### config.mk
export PLATFORM = asap7
export DESIGN_NAME = div_u
export DESIGN_NICKNAME = d
export VERILOG_FILES = /design/src/rtl/div_u.sv
export SDC_FILE = /design/constraint.sdc
export NUM_CORES = 1
export LEC_CHECK = 0
export ABC_AREA = 1
export BUFFER_PORTS_ARGS = -buffer_cell BUFx2_ASAP7_75t_R
export CAP_MARGIN = 40
export CORE_MARGIN = 1.5
export CORE_UTILIZATION = 54
export CORNER = TC
export DETAILED_ROUTE_END_ITERATION = 10
export GPL_TIMING_DRIVEN = 0
export PLACE_DENSITY = 0.79
export SYNTH_ARGS = -nofsm -noshare
export SYNTH_HDL_FRONTEND = slang
export SYNTH_SLANG_ARGS = --single-unit
export TNS_END_PERCENT = 10
### constraint.sdc
# times in ps, capacitances in fF
create_clock -name clk -period 340 [get_ports clk]
set_input_delay 34 -clock clk [delete_from_list [all_inputs] [get_ports clk]]
set_output_delay 34 -clock clk [all_outputs]
set_load 3 [all_outputs]
### src/rtl/div_u.sv
// ============================================================================
//  Module   : div_u
//  Purpose  : 16-bit unsigned restoring divider. One quotient bit per cycle,
//             MSB first. A divide by zero completes immediately with
//             result = {N, 16'hFFFF} and the div_zero flag set.
//  Ports    : clk      - clock, rising edge
//             n_rst    - asynchronous active-low reset
//             N, D     - dividend / divisor, captured on the accept edge
//             start    - request, sampled only while idle
//             dtype    - operation type; the block acts only on DTYPE_CODE
//             result   - registered {remainder[15:0], quotient[15:0]}
//             done     - one-cycle completion pulse (FIN state)
//             busy     - high whenever the FSM is not idle
//             div_zero - divisor was zero in the last completed operation
//  Revision : 1.0 - initial release
// ============================================================================
`default_nettype none

module div_u #(
    parameter logic [3:0] DTYPE_CODE = 4'h3
) (
    input  logic        clk,
    input  logic        n_rst,
    input  logic [15:0] N,
    input  logic [15:0] D,
    input  logic        start,
    input  logic [3:0]  dtype,
    output logic [31:0] result,
    output logic        done,
    output logic        busy,
    output logic        div_zero
);

    localparam logic [1:0] c_IDLE = 2'd0;
    localparam logic [1:0] c_CALC = 2'd1;
    localparam logic [1:0] c_FIN  = 2'd2;

    localparam logic [4:0] c_ITER = 5'd16;

    logic [1:0]  state_q,    state_d;
    logic [15:0] rem_q,      rem_d;
    logic [15:0] quo_q,      quo_d;
    logic [15:0] div_q,      div_d;
    logic [4:0]  cnt_q,      cnt_d;
    logic [31:0] result_q,   result_d;
    logic        div_zero_q, div_zero_d;

    logic        w_accept;
    logic        w_d_zero;
    logic        w_last;
    logic [16:0] w_shift;
    logic [16:0] w_trial;
    logic [15:0] w_rem_step;
    logic [15:0] w_quo_step;

    assign w_accept = (state_q == c_IDLE) && start && (dtype == DTYPE_CODE);
    assign w_d_zero = (D == 16'd0);
    assign w_last   = (cnt_q == 5'd1);

    // One restoring step. The quotient register initially holds the
    // dividend; its MSB feeds the remainder while result bits enter at LSB.
    assign w_shift    = {rem_q, quo_q[15]};
    assign w_trial    = w_shift - {1'b0, div_q};
    // trial[16] set means the subtraction borrowed: keep the shifted value.
    assign w_rem_step = w_trial[16] ? w_shift[15:0] : w_trial[15:0];
    assign w_quo_step = {quo_q[14:0], ~w_trial[16]};

    // ------------------------------------------------------------------
    // State register and datapath registers
    // ------------------------------------------------------------------
    always_ff @(posedge clk or negedge n_rst) begin
        if (!n_rst) begin
            state_q    <= c_IDLE;
            rem_q      <= 16'd0;
            quo_q      <= 16'd0;
            div_q      <= 16'd0;
            cnt_q      <= 5'd0;
            result_q   <= 32'h0000_0000;
            div_zero_q <= 1'b0;
        end else begin
            state_q    <= state_d;
            rem_q      <= rem_d;
            quo_q      <= quo_d;
            div_q      <= div_d;
            cnt_q      <= cnt_d;
            result_q   <= result_d;
            div_zero_q <= div_zero_d;
        end
    end

    // ------------------------------------------------------------------
    // Next-state logic
    // ------------------------------------------------------------------
    always_comb begin
        state_d = state_q;
        case (state_q)
            c_IDLE: begin
                if (w_accept) begin
                    state_d = w_d_zero ? c_FIN : c_CALC;
                end
            end
            c_CALC: begin
                if (w_last) begin
                    state_d = c_FIN;
                end
            end
            c_FIN:   state_d = c_IDLE;
            default: state_d = c_IDLE;
        endcase
    end

    // ------------------------------------------------------------------
    // Datapath next-state
    // ------------------------------------------------------------------
    always_comb begin
        rem_d      = rem_q;
        quo_d      = quo_q;
        div_d      = div_q;
        cnt_d      = cnt_q;
        result_d   = result_q;
        div_zero_d = div_zero_q;

        case (state_q)
            c_IDLE: begin
                if (w_accept) begin
                    if (w_d_zero) begin
                        result_d   = {N, 16'hFFFF};
                        div_zero_d = 1'b1;
                    end else begin
                        rem_d = 16'd0;
                        quo_d = N;
                        div_d = D;
                        cnt_d = c_ITER;
                    end
                end
            end
            c_CALC: begin
                rem_d = w_rem_step;
                quo_d = w_quo_step;
                cnt_d = cnt_q - 5'd1;
                if (w_last) begin
                    result_d   = {w_rem_step, w_quo_step};
                    div_zero_d = 1'b0;
                end
            end
            default: begin
            end
        endcase
    end

    // ------------------------------------------------------------------
    // Outputs
    // ------------------------------------------------------------------
    always_comb begin
        done     = (state_q == c_FIN);
        busy     = (state_q != c_IDLE);
        result   = result_q;
        div_zero = div_zero_q;
    end

endmodule

`default_nettype wire
After elaboration in Yosys (flattened, before gate mapping)
Cells that the tools add are included.

Logic and storage cells: 51. Register bits after elaboration: 88.

Bitwise operators: 2. Equality and inequality tests: 8. Reductions and logical operators: 10. Muxes and demuxes: 22. Add/sub/neg operators: 2.

Operator list (number): $mux 32 (3); $mux 16 (5); $pmux 16 s2 (2); $pmux 32 s2 (1); $sub 17x16->17 (1); $logic_not 16->1 (1); $mux 5 (2); $pmux 5 s2 (1); $ne 2x2->1 const B (4); $mux 2 (3); $reduce_and 3->1 (2); $eq 5x1->1 const B (1); $sub 5x1->5 const B (1); $eq 4x2->1 const B (1); $pmux 2 s2 (1); $reduce_and 4->1 (1); $reduce_bool 2->1 (2); $mux 1 (3); $eq 2x1->1 const B (1); $eq 2x2->1 const B (1); $logic_and 1x1->1 (2); $logic_not 2->1 (1); $not 1->1 (2); $pmux 1 s2 (1); $reduce_and 2->1 (1).

Logic depth before layout (Yosys ltp)
Gate-level depths: netlist of the first run.

Word-level depth: 5. Gate-level depth with buffers: 15. Depth with buffers taken out: 14.

Worst setup path after synthesis of the first run
OpenSTA, ideal clock, no wires.

Kind: flip-flop to flip-flop. Start point: register quo_q[15]. End point: register rem_q[3]. Path buffers: 1. Cell stages (with the launch flop): 15. Required time: 311.8 ps. Setup slack: -51.1 ps. Arrival time: 362.9 ps. Library setup time: 28.2 ps. Cell sequence: DFFASRHQNx1 > NAND2x1 > INVx1 > FAx1 > INVx1 > AOI21x1 > OAI21x1 > OAI21x1 > NAND2x2 > AOI21x1 > OAI21x1 > BUFx6f > NOR2x1 > NOR2x2 > OAI21x1.

Longest elaborated chain between the ends: 3.

RTL lines: from (decl) (line 42) `logic [15:0] quo_q, quo_d;`; from (signal assigned) (line 83) `quo_q <= quo_d;`; $sub 17x16->17 (line 63) `assign w_trial = w_shift - {1'b0, div_q};`; $mux 16 (line 65) `assign w_rem_step = w_trial[16] ? w_shift[15:0] : w_trial[15:0];`; $pmux 16 s2 (line 123) `case (state_q)`; to (signal assigned) (line 82) `rem_q <= rem_d;`; to (decl) (line 41) `logic [15:0] rem_q, rem_d;`.

No other way between the ends. A chain may end at the register's enable or synchronous reset.

Worst setup path after layout of the first run
Start point: register quo_q[15]. End point: register result_q[26], in the netlist result[26].

Longest elaborated chain between the ends: 4.

RTL lines: $sub 17x16->17 (line 63); $mux 16 (line 65); $mux 32 (line 141) `if (w_last) begin`; $pmux 32 s2 (line 123); to (signal assigned) (line 86) `result_q <= result_d;`; to (decl) (line 45) `logic [31:0] result_q, result_d;`.

No other way between the ends. The select of a mux whose other input is x is not followed.

==> impl_metrics.toml, run 1 <==
[layout]
fillers = 783
final_nets = 891
fin_area_um2 = 103
antenna_cells = 0
seq_area_um2 = 33.4
multi_input_area_um2 = 45.2
final_layout_size_suffix_gt1_share_pct = 32.4
syn2layout_area_growth_pct = 22.1
post-route-util_pct = 67.9

[timing]
hold_viol_final = 0
finalCritPeriodShare_pct = 113
worst_pin_slew_ps = 115
finalCriticalPeriod_ps = 383
setup_viol = 34
slew_headroom_pct = 64.2
clock_skew_ps = 4.70
postLayoutSetupSlackWorst_ps = -42.8
rsz0062_at_grt = "yes"
setup_total_negative_slack_ps = -1307
drv_slew = 0
holdWs_ps = 3.99
timing.fmax_mhz = 2610

[setup_path]
setup.worst_path.end_class = "flip-flop"
path_class = "flip-flop to flip-flop"
critPathLaunchType = "flip-flop"
cp_data_arrival_time_ps = 432
cp_max_fo = 5
crit_buf_inv = 3
crit_slowest_cell = "DFFASRHQNx1"
slowest_delay_ps = 71
required_ps = 389
critPathTopFamily = "compound AO/OA/AOI/OAI gates"
crit_chain = "NAND2x1 -> INVx1 -> FAx1 -> INVx1 -> AOI21x1 -> OAI21x1 -> OAI21x1 -> NAND2x2 -> AOI21x1 -> OAI21x1 -> BUFx6f -> NOR2x1 -> NOR2x2 -> AOI21x1"

[synth]
avgSynthCellArea_um2 = 0.131
ys_types = 28
synth-seq-cells = 88
netlist_area_um2 = 84.0
syn-instance-count = 639
yosysTopAreaCell = "DFFASRHQNx1"
yosysSeqAreaShare_pct = 39.7
ys_warn_count = 1
ys_async_sr_fraction_pct = 100
ys_top_cells_by_count = "NOR2x1, INVx1, DFFASRHQNx1"
synthFlopType = "DFFASRHQNx1"
netlist.area_leader.share_pct = 39.7
synth.most_common_cell = "NOR2x1"
yosys-top-cells-area = "DFFASRHQNx1, NOR2x1, AO21x1"

[clock_tree]
numClockSinks = 88
clkTransAtPathRegs_ps = 27
cts_tree = "built"
cts_buffer_depth = 2
clock_latency_ps = 66
h-tree-depth = 3
numCtsBuffers = 9
cts_root_buffer = "BUFx4"

[floorplanning]
die_h_um = 15.5
start_util_pct = 55.6
io_pins = 74
core_region_area_um2 = 151
dieArea_um2 = 239
rows = 45
die_w_um = 15.5

[min_path]
hold_path_class = "input port to flip-flop"

[power]
p_per_area_nw_per_um2 = 21400
leakage_nw = 71.5
ir_worst_vdd_v = 0.00607

[global_route]
gr-usage-all-layers_pct = 8.66
grt-ovfl-total = 0
grt_pass1_wl_um = 2730
grt_pass1_vias = 5554
grt_max_degree = 39

[status]
status = "complete, but fails checks"
violations = "setup timing"

[detailed_routing]
wl_m2_um = 620
drt_pass1_iterations = 4
wl_m4_um = 166
routedWlPerCell_um = 1.75
dr_wl_m3_um = 820
num_vias = 5931
antenna_left = 0
finalWirelength_um = 1660
drtIter0Drc = 156
routed_via_density = 6.27
drc_errors = 0

[placement]
hpwl_um = 1310
dpl_cell_area_um2 = 96.4
finalWeightedCongestion = 0.563
port_buffers = 73

[flow_run]
cap_viol_max_count = 0
cells by family after synthesis:
kind of cell / Yosys count / synth area share, %
compound gates: 156 / 19.4
xor+xnor: 32 / 6.15
fa+ha+maj: 1 / 0.243
buf+inv: 126 / 7.85
flops: 88 / 39.7
other cells: 1 / 0.0521
simple gates: 235 / 26.6
metal layers:
layer	up-vias	global-route usage, %	share of wire, %
M3	370	17.1	49
M2	3213	20.5	37
M7	-	0	0
M1	2302	-	-
M5	0	2.51	3.1
M4	46	2.05	10
M6	0	0	0
layout by cell type, fill, tap and decap left out, types with 6 or more instances in the layout:
cell         synthesis  layout
DFFASRHQNx1         88      88
XOR2x2              20      20
INVx1               98      97
NAND2x1             42      42
TIEHIx1              1      88
XNOR2x2             10      10
AO21x1              67      67
AND2x2              33      33
BUFx3                4      16
BUFx4                0       9
OAI21x1             35      35
NOR2x1             124     103
NOR2x2              24      45
BUFx2               16     114
AOI21x1             43      43
OA21x2               6       6
flip-flops by register name (all words and copies together) (netlist names):
signal and cells:
quo_q 16, div_zero 1, result 32, cnt_q 5, state_q 2, rem_q 16, div_q 16
area by class of cell:
type | instances | share of cell area, %
buffer | 22 | 2.02
clock buffer | 12 | 1.21
clock inverter | 4 | 0.341
inverter | 104 | 4.59
multi-input combinational | 424 | 44.1
sequential | 88 | 32.5
tap | 90 | 2.56
tie | 88 | 3.75
timing repair buffer | 114 | 8.90
report_power, final:
| group | total, mW | switching, mW | internal [mW] |
|---|---|---|---|
| Clock | 0.179 | 0.110 | 0.0695 |
| Combinational | 1.35 | 0.751 | 0.604 |
| Sequential | 0.657 | 0.148 | 0.510 |
| Total | 2.19 | 1.01 | 1.18 |
what timing repair did:
item / in CTS / in global routing
setup endpoints to repair: 48 / 64
cloned: 1 / 0
setup buffers: 8 / 4
hold buffers: 19 / 7
pin swaps: 10 / 20
endpoints found under the hold margin: 40 / 7
gates resized for setup: 15 / 18
final timing paths:
check | startpoint | to | slack (ps) | cells past startpoint
setup / recovery | quo_q[15] | result[26] | -43 | 14
hold / removal | D[11] | div_q[11] | 4 | 3
setup reg to reg | quo_q[15] | result[26] | -43 | 14
hold reg to reg | quo_q[0] | quo_q[0] | 65 | 1
max in group asynchronous | n_rst | quo_q[2] | 270 | 4
min in group asynchronous | n_rst | result[10] | 9 | 4
through the flow:
stage / setup WS (ps) / instances / total power [mW]
after CTS: -38.2 / 935 / 2.16
after global routing: -56.9 / 946 / 2.28
after global placement: -82.7 / 889 / 1.93
after detailed placement: -91.2 / 891 / 1.94
final: -42.8 / 946 / 2.19
after floorplan: -48.7 / 726 / 1.75
worst min-delay path, delay by kind of cell:
| kind | cells | cell delay (ps) |
|---|---|---|
| AO/OA/AOI/OAI | 1 | 20 |
| buffers and inverters | 2 | 33 |
(Power assumes the default switching activity.)
==> inputs of run 2 (changes only) <==
CORE_UTILIZATION = 40   (was 54)
PLACE_DENSITY = 0.72   (was 0.79)
==> impl_metrics.toml, run 2 (synthesis gave the netlist of run 1 again) <==
[status]
status = "complete, but fails checks"
violations = "setup timing"

[setup_path]
cp_max_fo = 10
cp_data_arrival_time_ps = 421
required_ps = 389
slowest_delay_ps = 64
crit_chain = "INVx1 -> NAND2x1 -> INVx1 -> FAx1 -> INVx1 -> AOI21x1 -> OAI21x1 -> OAI21x1 -> NAND2x2 -> AOI21x1 -> OAI21x1 -> BUFx12f -> NOR2x2 -> NOR2x2 -> AOI21x1"
setup.worst_path.end_class = "flip-flop"
crit_slowest_cell = "DFFASRHQNx1"
critPathLaunchType = "flip-flop"
path_class = "flip-flop to flip-flop"

[detailed_routing]
antenna_left = 0
wl_m2_um = 667
routed_via_density = 6.04
drc_errors = 0
wl_m4_um = 126
drt_pass1_iterations = 4
drtIter0Drc = 91
routedWlPerCell_um = 1.75
num_vias = 5812
finalWirelength_um = 1690
dr_wl_m3_um = 823

[timing]
setup_viol = 33
drv_slew = 0
timing.fmax_mhz = 2690
slew_headroom_pct = 76.7
worst_pin_slew_ps = 74.6
clock_skew_ps = 4.86
holdWs_ps = 3.53
finalCritPeriodShare_pct = 109
postLayoutSetupSlackWorst_ps = -31.8
hold_viol_final = 0
setup_total_negative_slack_ps = -896
rsz0062_at_grt = "yes"
finalCriticalPeriod_ps = 372

[clock_tree]
cts_root_buffer = "BUFx4"
clock_latency_ps = 67
cts_buffer_depth = 2
h-tree-depth = 3
numCtsBuffers = 9
clkTransAtPathRegs_ps = 30
numClockSinks = 88
cts_tree = "built"

[placement]
port_buffers = 73
hpwl_um = 1370
dp_cells = 907
finalWeightedCongestion = 0.545

[floorplanning]
core_region_area_um2 = 207
start_util_pct = 40.5
die_w_um = 17.5
io_pins = 74
die_h_um = 17.5
dieArea_um2 = 306
rows = 53

[layout]
final_common_cell = "NOR2x1"
final_layout_size_suffix_gt1_share_pct = 30.1
final_nets = 892
post_layout_nonfiller_instances = 963
syn2layout_area_growth_pct = 21.8
antenna_cells = 0
largest_register_ffs = 32
mostFrequentLayoutCells = "NOR2x1, BUFx2, INVx1"

[global_route]
grt_pass1_wl_um = 2690
grt-ovfl-total = 0
grt_max_degree = 46
gr-usage-all-layers_pct = 6.92
grt_pass1_vias = 5528

[min_path]
hold_path_class = "input port to flip-flop"

[power]
leakage_nw = 70.6
p_per_area_nw_per_um2 = 21100
ir_worst_vdd_v = 0.00437
finalPower_mw = 2.16

[flow_run]
cap_viol_max_count = 0
==> run 2: cell types whose count changed in the layout (fill, tap and decap cells not counted), sizes merged <==
cell | before | now
CKINVDC | 0 | 1
==> run 2: path summary, 6_finish.rpt <==
check,from,endpoint,slack [ps],cells past startpoint
min,N[0],quo_q[0],4,4
max,div_q[0],result[20],-32,15
min reg2reg,quo_q[0],quo_q[0],64,1
max reg2reg,div_q[0],result[20],-32,15
max in group asynchronous,n_rst,div_q[0],296,4
min in group asynchronous,n_rst,quo_q[5],7,4
==> run 2: final cells by class <==
| class | count | area, um2 |
|---|---|---|
| repair buffers | 115 | 9.21 |
| clock inverters | 5 | 0.685 |
| well taps | 106 | 3.09 |
| flip-flops and latches | 88 | 33.4 |
| plain buffers | 22 | 2.17 |
| multi-input cells | 424 | 44.0 |
| clock buffers | 11 | 1.20 |
| tie cells | 88 | 3.85 |
| inverters | 104 | 4.71 |
| fillers | 1150 | 105 |
==> run 2: power breakdown <==
group | internal, mW | total [mW] | switching [mW]
clock network | 0.0714 | 0.186 | 0.114
logic | 0.591 | 1.32 | 0.734
registers | 0.509 | 0.651 | 0.142
total | 1.17 | 2.16 | 0.990
==> run 2: what timing repair did <==
item | in CTS | in global routing
cloned | 0 | 0
endpoints found under the setup margin | 49 | 65
pin swaps | 14 | 4
gates resized for setup | 7 | 9
hold buffers | 19 | 11
hold endpoints to repair | 38 | 11
setup buffers | 9 | 1
==> run 2: per-stage QoR <==
| step | instance area, um2 | setup slack (ps) | utilization (%) |
|---|---|---|---|
| floorplan | 87.8 | -48.7 | - |
| global placement | 96.2 | -89.0 | 46.4 |
| detailed placement | 97.0 | -89.0 | 46.8 |
| CTS | 101 | -34.9 | 48.9 |
| global route | 102 | -49.5 | 49.4 |
| finish | 102 | -31.8 | 49.4 |
==> run 2: layer usage <==
metal | vias to the layer above | global-route usage, % | part of all wire [%]
M1 | 2304 | - | -
M4 | 62 | 1.67 | 7.5
M6 | 0 | 0 | 0
M3 | 257 | 13.8 | 49
M7 | - | 0 | 0
M2 | 3189 | 15.8 | 40
M5 | 0 | 2.53 | 4.0
==> run 2: critical path: cells and delay by family (launching register included) <==
kind / cells / cell delay (ps)
DFF: 1 / 64
AOI/OAI and AO/OA: 6 / 117
and+or+nand+nor: 4 / 63
buffers and inverters: 4 / 82
adders and majority gates: 1 / 21
==> inputs of run 3 (changes only) <==
CORE_MARGIN = 1.2   (was 1.5)
PLACE_DENSITY = 0.7   (was 0.72)
clock period = 370 ps   (was 340 ps; I/O delays follow)
==> impl_metrics.toml, run 3 (synthesis gave the netlist of run 1 again) <==
[timing]
rsz0062_at_grt = "yes"
finalCritPeriodShare_pct = 104
slew_headroom_pct = 63.9
setup_viol = 33
postLayoutSetupSlackWorst_ps = -14.8
clock_skew_ps = 4.77
timing.fmax_mhz = 2600
worst_pin_slew_ps = 116
finalCriticalPeriod_ps = 385
hold_viol_final = 0
drv_slew = 0

[setup_path]
crit_chain = "INVx1 -> NAND2x1 -> INVx1 -> FAx1 -> INVx1 -> AOI21x1 -> OAI21x1 -> OAI21x1 -> NAND2x2 -> AOI21x1 -> OAI21x1 -> BUFx12 -> BUFx12f -> NOR2x2 -> NOR2x2 -> AOI21x1"
slowest_delay_ps = 65
crit_slowest_cell = "DFFASRHQNx1"
critPathLaunchType = "flip-flop"
regToRegStartpoint = "div_q[0]"
setup.worst_path.end_class = "flip-flop"
critPathTopFamily = "compound AO/OA/AOI/OAI gates"
cp_max_fo = 5
reg2reg_depth = 16
startpoint = "div_q[0]"
cp_num_cells = 16
required_ps = 419
path_class = "flip-flop to flip-flop"
cp_data_arrival_time_ps = 434
crit_buf_inv = 5

[flow_run]
cap_viol_max_count = 0

[clock_tree]
cts_buffer_depth = 2
h-tree-depth = 3
clkTransAtPathRegs_ps = 30
numCtsBuffers = 9
cts_tree = "built"
numClockSinks = 88
cts_root_buffer = "BUFx4"
clock_latency_ps = 68

[layout]
mostFrequentLayoutCells = "NOR2x1, BUFx2, INVx1"
antenna_cells = 0
final_layout_size_suffix_gt1_share_pct = 29.5
final_nets = 888
largest_register_ffs = 32
fin_area_um2 = 103
syn2layout_area_growth_pct = 22.3
final_common_cell = "NOR2x1"

[floorplanning]
die_h_um = 16.9
start_util_pct = 40.7
dieArea_um2 = 285
rows = 53
die_w_um = 16.9
io_pins = 74
core_region_area_um2 = 206

[detailed_routing]
routedWlPerCell_um = 1.74
finalWirelength_um = 1670
antenna_left = 0
drt_pass1_iterations = 4
routed_via_density = 6.02
drtIter0Drc = 93
drc_errors = 0
num_vias = 5777

[power]
p_per_area_nw_per_um2 = 19500
ir_worst_vdd_v = 0.00416
leakage_nw = 72.1

[placement]
hpwl_um = 1310
dpl_cell_area_um2 = 97.1
port_buffers = 73
pre_cts_slack_ps = -60.4
finalWeightedCongestion = 0.544

[min_path]
hold_path_depth = 3
hp-start = "D[2]"
hold_path_class = "input port to flip-flop"

[global_route]
gr-usage-all-layers_pct = 7.33
grt-ovfl-total = 0
grt_max_degree = 45
grt_pass1_vias = 5440
grt_pass1_wl_um = 2670

[status]
violations = "setup timing"
status = "complete, but fails checks"
==> run 3: layout make-up <==
class	count	area [um2]
Tap cell	106	3.09
Tie cell	88	3.85
Multi-Input combinational cell	424	44.0
Fill cell	1108	104
Buffer	22	1.91
Inverter	104	4.68
Sequential cell	88	33.4
Clock buffer	10	1.12
Timing Repair Buffer	111	9.67
Clock inverter	6	1.02
==> run 3: repair_timing <==
action / in CTS / in global routing
endpoints found under the hold margin: 60 / 1
pin swaps: 19 / 4
setup buffers: 14 / 1
hold buffers: 20 / 1
endpoints found under the setup margin: 38 / 46
resized for setup: 8 / 1
==> run 3: stage by stage <==
stage                     power (mW)  TNS, ps  cells  util, %  hold WS [ps]
final                           2.00     -267    959     49.8          4.38
after detailed placement        1.79    -1427    907     47.0          29.3
after global routing            2.08     -827    959     49.8        0.0665
after global placement          1.78    -1359    905     46.6          62.9
after floorplan                 1.61     -332    726        -          15.8
after CTS                       2.01     -196    957     49.7          1.92
==> run 3: final timing paths <==
kind / endpoint / slack [ps]
worst max-delay path: result[23] / -15
worst min-delay path: div_q[2] / 4
worst max register to register: result[23] / -15
worst min register to register: quo_q[0] / 67
max in group asynchronous: result[11] / 204
min in group asynchronous: div_q[14] / 17
==> run 3: worst reg2reg max path, delay by kind of cell, from the launching register on <==
family,cells,stage delay (ps)
and+or+nand+nor,4,61
adders and majority gates,1,21
DFF,1,65
AOI/OAI and AO/OA,6,114
buffers and inverters,5,104
==> run 3: where the power goes <==
part / leakage, nW / internal [mW] / switching [mW]
Sequential: 15.2 / 0.468 / 0.130
Clock: 2.11 / 0.0653 / 0.110
Combinational: 54.7 / 0.554 / 0.674
==> run 3: per-layer routing <==
| layer | global-route usage [%] | vias up | routed length (um) |
|---|---|---|---|
| M7 | 0 | - | 0 |
| M6 | 0 | 0 | 0 |
| M5 | 2.38 | 0 | 53 |
| M4 | 1.68 | 51 | 127 |
| M3 | 14.7 | 268 | 815 |
| M2 | 17.1 | 3162 | 670 |
| M1 | - | 2296 | - |
